`config.mk`:
```
export PLATFORM = asap7
export DESIGN_NAME = mem_stage
export DESIGN_NICKNAME = d
export VERILOG_FILES = /design/src/rtl/mem_pkg.sv /design/src/rtl/mem_wait_timer.sv /design/src/rtl/mem_stage.sv
export SDC_FILE = /design/constraint.sdc
export NUM_CORES = 1
export LEC_CHECK = 0
export BUFFER_PORTS_ARGS = -buffer_cell BUFx4_ASAP7_75t_R
export CORE_MARGIN = 1.5
export CORE_UTILIZATION = 25
export CORNER = BC
export CTS_CLUSTER_SIZE = 14
export DETAILED_ROUTE_END_ITERATION = 10
export PLACE_DENSITY = 0.45
export SKIP_CTS_REPAIR_TIMING = 1
export SYNTH_ARGS = -nofsm -noshare
export SYNTH_HDL_FRONTEND = slang
export SYNTH_HIERARCHICAL = 1
export SYNTH_MINIMUM_KEEP_SIZE = 0
export SYNTH_SLANG_ARGS = --single-unit
export TNS_END_PERCENT = 50
```
`constraint.sdc`:
```
# times in ps, capacitances in fF
create_clock -name clk -period 330 [get_ports clk]
set_clock_uncertainty 5 [all_clocks]
set_input_delay 33 -clock clk [delete_from_list [all_inputs] [get_ports clk]]
set_output_delay 33 -clock clk [all_outputs]
set_load 1 [all_outputs]
```
`src/rtl/mem_pkg.sv`:
```
// Shared types and constants for the MEM pipeline stage.
package mem_pkg;

   localparam int ADDR_W    = 32;
   localparam int DATA_W    = 32;
   localparam int REG_IDX_W = 5;

   // Low address bits of a word-aligned access
   localparam logic [1:0] ALIGN_BITS = 2'b00;

   typedef enum logic [1:0] {
      IDLE  = 2'd0,
      REQ   = 2'd1,
      ABORT = 2'd2
   } mem_state_t;

endpackage

```
`src/rtl/mem_wait_timer.sv`:
```
// Counts REQ cycles that end without dmem_ready. expired is high during the
// last REQ cycle the stage may spend waiting, so MAX_WAIT REQ cycles in total
// precede an abort.
module mem_wait_timer #(
   parameter int MAX_WAIT = 16
) (
   input  logic clk,
   input  logic reset,
   input  logic clear,
   input  logic enable,
   output logic expired
);

   localparam int CNT_W = $clog2(MAX_WAIT + 1);
   localparam logic [CNT_W-1:0] LAST = CNT_W'(MAX_WAIT - 1);

   logic [CNT_W-1:0] count;

   // Zero outside REQ, step once per unanswered REQ cycle, hold at the limit
   always_ff @(posedge clk or negedge reset) begin
      if (!reset)                    count <= '0;
      else if (clear)                count <= '0;
      else if (enable && !expired)   count <= count + CNT_W'(1);
   end

   assign expired = (count == LAST);

endmodule

```
`src/rtl/mem_stage.sv`:
```
// MEM stage: passes ALU ops straight to writeback, runs aligned LW/SW
// through a ready-handshake data memory with a timeout, and flags
// misaligned or contradictory accesses as faults.
module mem_stage
   import mem_pkg::*;
#(
   parameter int MAX_WAIT = 16
) (
   input  logic                 clk,
   input  logic                 reset,
   input  logic                 ex_valid,
   input  logic                 mem_read,
   input  logic                 mem_write,
   input  logic                 reg_write,
   input  logic [ADDR_W-1:0]    alu_result,
   input  logic [DATA_W-1:0]    store_data,
   input  logic [REG_IDX_W-1:0] dest_reg,
   output logic                 stall_flag,
   output logic                 dmem_req,
   output logic                 dmem_we,
   output logic [ADDR_W-1:0]    dmem_addr,
   output logic [DATA_W-1:0]    dmem_wdata,
   input  logic                 dmem_ready,
   input  logic [DATA_W-1:0]    dmem_rdata,
   output logic                 wb_valid,
   output logic                 wb_reg_write,
   output logic                 wb_err,
   output logic [REG_IDX_W-1:0] wb_dest,
   output logic [DATA_W-1:0]    wb_data
);

   mem_state_t           state;
   logic                 lat_load;
   logic                 lat_reg_write;
   logic [REG_IDX_W-1:0] lat_dest;
   logic                 wait_expired;

   mem_wait_timer #(.MAX_WAIT(MAX_WAIT)) u_wait_timer (
      .clk     (clk),
      .reset   (reset),
      .clear   (state != REQ),
      .enable  ((state == REQ) && !dmem_ready),
      .expired (wait_expired)
   );

   // Stage FSM; every output is registered so dmem_* stay stable through REQ
   always_ff @(posedge clk or negedge reset) begin
      if (!reset) begin
         state         <= IDLE;
         stall_flag    <= 1'b0;
         dmem_req      <= 1'b0;
         dmem_we       <= 1'b0;
         dmem_addr     <= '0;
         dmem_wdata    <= '0;
         wb_valid      <= 1'b0;
         wb_reg_write  <= 1'b0;
         wb_err        <= 1'b0;
         wb_dest       <= '0;
         wb_data       <= '0;
         lat_load      <= 1'b0;
         lat_reg_write <= 1'b0;
         lat_dest      <= '0;
      end else begin
         wb_valid <= 1'b0;
         case (state)
            IDLE: begin
               if (ex_valid) begin
                  if (!mem_read && !mem_write) begin
                     wb_valid     <= 1'b1;
                     wb_err       <= 1'b0;
                     wb_reg_write <= reg_write;
                     wb_dest      <= dest_reg;
                     wb_data      <= alu_result;
                  end else if ((mem_read && mem_write) ||
                               (alu_result[1:0] != ALIGN_BITS)) begin
                     // Faulting access retires at once without touching memory
                     wb_valid     <= 1'b1;
                     wb_err       <= 1'b1;
                     wb_reg_write <= 1'b0;
                     wb_dest      <= dest_reg;
                     wb_data      <= alu_result;
                  end else begin
                     state         <= REQ;
                     stall_flag    <= 1'b1;
                     dmem_req      <= 1'b1;
                     dmem_we       <= mem_write;
                     dmem_addr     <= alu_result;
                     dmem_wdata    <= store_data;
                     lat_load      <= mem_read;
                     lat_reg_write <= reg_write;
                     lat_dest      <= dest_reg;
                  end
               end
            end
            REQ: begin
               // ready beats the timeout when both land on the same edge
               if (dmem_ready) begin
                  state        <= IDLE;
                  stall_flag   <= 1'b0;
                  dmem_req     <= 1'b0;
                  dmem_we      <= 1'b0;
                  wb_valid     <= 1'b1;
                  wb_err       <= 1'b0;
                  wb_reg_write <= lat_load && lat_reg_write;
                  wb_dest      <= lat_dest;
                  wb_data      <= lat_load ? dmem_rdata : dmem_addr;
               end else if (wait_expired) begin
                  state    <= ABORT;
                  dmem_req <= 1'b0;
                  dmem_we  <= 1'b0;
               end
            end
            ABORT: begin
               state        <= IDLE;
               stall_flag   <= 1'b0;
               wb_valid     <= 1'b1;
               wb_err       <= 1'b1;
               wb_reg_write <= 1'b0;
               wb_dest      <= lat_dest;
               wb_data      <= dmem_addr;
            end
            default: state <= IDLE;
         endcase
      end
   end

endmodule
```
==> flow_summary.toml, run 1 <==
[placement]
port_buffers = 214
place.gp.congestion = 0.5531
dp_hpwl_mm = 2.261
dp_slack_ps = 67.38

[min_path]
hp-class = "input port to async pin"

[die]
dieArea_um2 = 565.9
die_y_um = 23.79
die_x_um = 23.79
rows = 76
num_io_pins = 215
start_util_pct = 25.39
fp.coreArea_um2 = 425.5

[sta]
fmax_ghz = 3.868
fin_crit_sh_pct = 78.34
finalSetupViolCount = 0
period_minus_slack_ps = 258.5
grt_setup_unrepaired = "no"
hold_viol = 0
fin_ws_ps = 71.47
maxSlewViolCount = 0
timing.slew.headroom_pct = 59.14
worst_slew_pin_slew_ps = 130.8
finalSetupTns_ps = 0

[layout]
drive_gt1_share_pct = 53.45
diodes = 0
final_common_cell = "BUFx4"
final_nets = 1300
layout_common_cells = "215 x BUFx4, 128 x AND2x2, 121 x DFFASRHQNx1, 121 x TIEHIx1, 115 x INVx1"
final_util_pct = 34.59
syn_to_final_growth_pct = 36.23

[yosys]
synth.distinct_cells = 38
synth_area_um2 = 108.1
ys_seq_area_share_pct = 42.45
syn_area_per_cell_um2 = 0.1344
synthFlopType = "DFFASRHQNx1"
postSynthCellCount = 804
ys_seq_elements = 121
yosys_warnings = 33
synthArstFlopShare_pct = 100.0

[clock_network]
clk_pin_slew_ps = 11
cts-root-buf = "BUFx4"
cts_buffers = 17
cts_buffer_depth = 2
cts_tree = "built"
clkSinkCount = 121
h-tree-depth = 4
clk_latency_ps = 63

[routing]
drc = 0
drt-total-wl_mm = 3.215
drt-m2-wl_mm = 1.245
dr.first_iter.drc_count = 111
avgRoutedWirePerCell_um = 2.373
ant_nets = 0
dr.pass1.iters = 4
vias = 8643
via_per_inst = 6.379
wl_m4_um = 316
wl_m3_mm = 1.466

[outcome]
outcome = "complete, no violations"

[setup_path]
end_kind = "register"
cp_cell_sequence = "BUFx3, NAND2x1, AND3x1, BUFx3, OA31x2"
worstPathRequired_ps = 374
max_stage_delay_ps = 56
reg2reg_setup_slack_ps = 71
critPathBufInv = 2
rr_worst_depth = 5
worst-path-max-fanout = 36
timing.rr.end = "wb_data[30]$_DFFE_PN0P_"
cp-start-kind = "register"
worstReg2RegStart = "state[0]$_DFFE_PN0P_"
path_class = "register to register"
cp_common_cell = "BUFx3"
cpLargestDelayFamily = "simple AND/OR/NAND/NOR gates"
slowest_stage = "AND3x1"
arrival_ps = 302

[global_route]
grt_pass1_vias = 7689
grt_pass1_wl_mm = 4.648
grt_overflow = 0
grt_max_degree = 49
grt_usage_pct = 6.788

[job]
cap_viol_max_count = 0

[power_and_ir_drop]
p_per_area_nw_per_um2 = 14830
max-vdd-ir-drop_mv = 3.344
power.leakage_nw = 82.71
==> synthesized netlist by cell type (all sizes together), types with 4 or more instances <==
cell type,n,area [um^2]
AND2,129,11.34
AND3,7,0.6124
AO21,103,9.156
BUF,63,5.657
DFFASRHQN,121,45.87
INV,119,5.322
NAND2,40,3.499
NOR2,12,1.050
OA21,48,4.899
OA211,37,4.316
OA31,31,6.780
OAI21,4,0.4666
OR2,34,2.974
OR4,38,3.893
==> registers in the layout, indices dropped and copies added (netlist names) <==
signal	count
dmem_addr	32
dmem_wdata	32
wb_data	32
lat_dest	5
u_wait_timer/count	5
wb_dest	5
state	2
dmem_req	1
dmem_we	1
lat_load	1
lat_reg_write	1
stall_flag	1
wb_err	1
wb_reg_write	1
wb_valid	1
==> per-layer routing <==
| layer | global-route usage (%) | vias to the layer above |
|---|---|---|
| M5 | 3.190 | 2 |
| M6 | 0 | 0 |
| M4 | 3.625 | 140 |
| M2 | 14.30 | 4780 |
| M7 | 0 | - |
| M3 | 12.52 | 429 |
| M1 | - | 3292 |
==> worst register-to-register path, stage delays in order (launching register included) <==
cell,delay (ps)
DFFASRHQNx1,54
BUFx3,33
NAND2x1,26
AND3x1,56
BUFx3,38
OA31x2,31
==> where the power goes <==
part | internal (W) | switching, W | total [W]
Sequential | 0.000623 | 0.0000545 | 0.000678
Combinational | 0.000474 | 0.000337 | 0.000811
Clock | 0.000457 | 0.000237 | 0.000694
Total | 0.00155 | 0.000629 | 0.00218
==> worst max-delay path by stage <==
stage                                    start                                 to  cells past startpoint
after floorplan           state[0]$_DFFE_PN0P_  u_wait_timer/count[2]$_DFFE_PN0P_                      7
after global placement    state[0]$_DFFE_PN0P_             wb_data[5]$_DFFE_PN0P_                      6
after detailed placement  state[0]$_DFFE_PN0P_             wb_data[5]$_DFFE_PN0P_                      6
after CTS                 state[0]$_DFFE_PN0P_            wb_data[30]$_DFFE_PN0P_                      5
after global routing      state[0]$_DFFE_PN0P_            wb_data[30]$_DFFE_PN0P_                      5
final                     state[0]$_DFFE_PN0P_            wb_data[30]$_DFFE_PN0P_                      5
==> final cells by class <==
cell class | instances | area [um^2]
Fill cell | 2099 | 278.3
Multi-Input combinational cell | 499 | 51.13
Sequential cell | 121 | 45.87
Timing Repair Buffer | 313 | 29.54
Clock buffer | 27 | 5.365
Inverter | 119 | 5.322
Tie cell | 121 | 5.293
Tap cell | 152 | 4.432
Clock inverter | 3 | 0.2479
==> cell families after synthesis <==
group / Yosys count / synth area share, %
compound gates: 228 / 24.44
xor+xnor: 3 / 0.4588
flops: 121 / 42.45
buf+inv: 182 / 10.16
other cells: 2 / 0.08096
simple gates: 268 / 22.41
==> through the flow <==
stage | cells | cell area, um^2 | total power [W] | hold WS (ps)
floorplan | 923 | 113.3 | 0.001172 | 11.10
global placement | 1243 | 135.6 | 0.001485 | 41.56
detailed placement | 1243 | 135.6 | 0.001486 | 41.24
CTS | 1273 | 141.2 | 0.002188 | -29.19
global route | 1355 | 147.2 | 0.002271 | 0.7740
finish | 1355 | 147.2 | 0.002183 | 1.888
Power figures use the tool's default switching activity.
==> run 2: changes to the inputs <==
--- a/config.mk
+++ b/config.mk
@@ -11,7 +11,7 @@
 export CORNER = BC
 export CTS_CLUSTER_SIZE = 14
 export DETAILED_ROUTE_END_ITERATION = 10
-export PLACE_DENSITY = 0.45
+export PLACE_DENSITY = 0.47
 export SKIP_CTS_REPAIR_TIMING = 1
 export SYNTH_ARGS = -nofsm -noshare
 export SYNTH_HDL_FRONTEND = slang
==> constraint.sdc (replaced) <==
# times in ps, capacitances in fF
create_clock -name clk -period 220 [get_ports clk]
set_clock_uncertainty 5 [all_clocks]
set_input_delay 22 -clock clk [delete_from_list [all_inputs] [get_ports clk]]
set_output_delay 22 -clock clk [all_outputs]
set_load 1 [all_outputs]
==> run 2 against run 1 <==
Effect of this change: non-clock buffer count increased by 89; worst setup slack lost 63 ps; power rose by 52%; final cell count up 6.7%; global-route usage hardly changed; critical path depth grew 1; critical path type unchanged; critical endpoint is now dmem_req$_DFFE_PN0P_.
==> flow_summary.toml, run 2 (synthesis results as in run 1) <==
[power_and_ir_drop]
seqPwrFrac_pct = 30.6
max-vdd-ir-drop_mv = 6.356
p_comb_share_pct = 38.1
p_per_area_nw_per_um2 = 21530
swShare_pct = 28.76
p_int_w = 0.002370
p_clk_share_pct = 31.3
p_switching_w = 0.0009569
power.leakage_nw = 88.28

[job]
cap_viol_max_count = 0

[setup_path]
crit_start = "state[1]$_DFFE_PN0P_"
worstSetupEndpoint = "dmem_req$_DFFE_PN0P_"
slowest_stage = "DFFASRHQNx1"
cp-start-kind = "register"
cp_common_cell = "OA21x2"
arrival_ps = 254
rr_worst_depth = 6
end_kind = "register"
cp_cell_sequence = "BUFx6f, BUFx3, NAND2x1, OA21x2, OA21x2, BUFx2"
cpLargestDelayFamily = "buffers and inverters"
worstPathRequired_ps = 263
worstReg2RegStart = "state[1]$_DFFE_PN0P_"
timing.rr.end = "dmem_req$_DFFE_PN0P_"
critPathBufInv = 3
path_class = "register to register"
crit_cells = 6
max_stage_delay_ps = 50
reg2reg_setup_slack_ps = 9
worst-path-max-fanout = 25

[sta]
finalSetupTns_ps = 0
fmax_ghz = 4.729
hold_viol = 0
timing.slew.headroom_pct = 55.93
period_minus_slack_ps = 211.5
worst_slew_pin_slew_ps = 141.0
finalSetupViolCount = 0
maxSlewViolCount = 0
fin_crit_sh_pct = 96.12
grt_setup_unrepaired = "no"

[layout]
layout_common_cells = "215 x BUFx4, 161 x BUFx2, 128 x AND2x2"
syn_to_final_growth_pct = 43.02
drive_gt1_share_pct = 56.72
fill_cells = 2207
diodes = 0
regArea_um2 = 45.87
final_common_cell = "BUFx4"
design_area_um2 = 154.5
final_util_pct = 36.32
multi_input_area_um2 = 51.13
final_nets = 1389
top_regs = "dmem_addr: 32 flops, dmem_wdata: 32 flops, wb_data: 32 flops"

[routing]
ant_nets = 0
dr.pass1.iters = 6
vias = 8993
avgRoutedWirePerCell_um = 2.266
via_per_inst = 6.219
dr.first_iter.drc_count = 108
drc = 0
drt-m2-wl_mm = 1.306
drt-total-wl_mm = 3.276
wl_m4_um = 285
wl_m3_mm = 1.521

[clock_network]
cts-root-buf = "BUFx4"
cts_tree = "built"
cts_buffer_depth = 2
h-tree-depth = 4
clkSinkCount = 121
clk_pin_slew_ps = 11
cts_buffers = 17
clk_latency_ps = 63

[global_route]
grt_overflow = 0
grt_pass1_wl_mm = 4.678
grt_pass1_vias = 7792
grt_usage_pct = 6.784
grt_max_degree = 46

[placement]
place.gp.congestion = 0.5447
dp_hpwl_mm = 2.311
port_buffers = 214
post_dp_cell_area_um2 = 137.3

[die]
die_y_um = 23.79
fp.coreArea_um2 = 425.5
dieArea_um2 = 565.9
die_x_um = 23.79
start_util_pct = 25.39
rows = 76
num_io_pins = 215

[min_path]
hp-class = "input port to register"

[outcome]
outcome = "complete, no violations"
-- run 2: cell types whose count changed in the layout (fill, tap and decap cells not counted), sizes merged --
cell / previous run / this run
BUF: 340 / 431
-- run 2: worst register-to-register path, stage by stage, from the launching register on --
cell,delay [ps]
DFFASRHQNx1,50
BUFx6f,25
BUFx3,30
NAND2x1,37
OA21x2,23
OA21x2,15
BUFx2,12
-- run 2: area by class of cell --
class / instances / share of cell area (%)
well taps: 152 / 2.868
clock inverters: 3 / 0.1510
inverters: 119 / 3.444
clock buffers: 29 / 3.529
repair buffers: 402 / 23.81
tie cells: 121 / 3.425
flip-flops and latches: 121 / 29.68
multi-input cells: 499 / 33.09
-- run 2: worst min-delay path by stage --
stage                                       endpoint  cells after the start  slack [ps]       start
after floorplan             dmem_addr[0]$_DFFE_PN0P_                      0         0.1       reset
after global placement    dmem_wdata[29]$_DFFE_PN0P_                      1          30       reset
after detailed placement  dmem_wdata[29]$_DFFE_PN0P_                      1          31       reset
after CTS                 dmem_wdata[29]$_DFFE_PN0P_                      1         -38       reset
after global routing             dmem_we$_DFFE_PN0P_                      4           2  dmem_ready
final                            dmem_we$_DFFE_PN0P_                      4           6  dmem_ready
-- run 2: power groups by stage --
stage / clock, W / sequential (W) / combinational [W]
after floorplan: 0 / 0.00102 / 0.000734
after global placement: 0 / 0.00103 / 0.00120
after detailed placement: 0 / 0.00103 / 0.00120
after CTS: 0.00107 / 0.00102 / 0.00121
after global routing: 0.00110 / 0.00103 / 0.00134
final: 0.00104 / 0.00102 / 0.00127
-- run 2: routing by layer --
metal / GRT usage (%) / vias up / share of wire (%)
M1: - / 3472 / -
M2: 14.48 / 4947 / 40
M5: 2.560 / 4 / 5.0
M4: 3.420 / 127 / 8.7
M6: 0 / 0 / 0
M7: 0 / - / 0
M3: 12.97 / 443 / 46
-- run 2: per-stage QoR --
stage                     total power [W]  setup WS [ps]  hold WS [ps]  instances
after floorplan                  0.001758          21.93       0.09650        923
after global placement           0.002235          19.82         29.96       1256
after detailed placement         0.002236          18.96         30.96       1256
after CTS                        0.003292          15.34        -38.41       1288
after global routing             0.003458          3.288         1.840       1446
final                            0.003327          8.527         5.842       1446
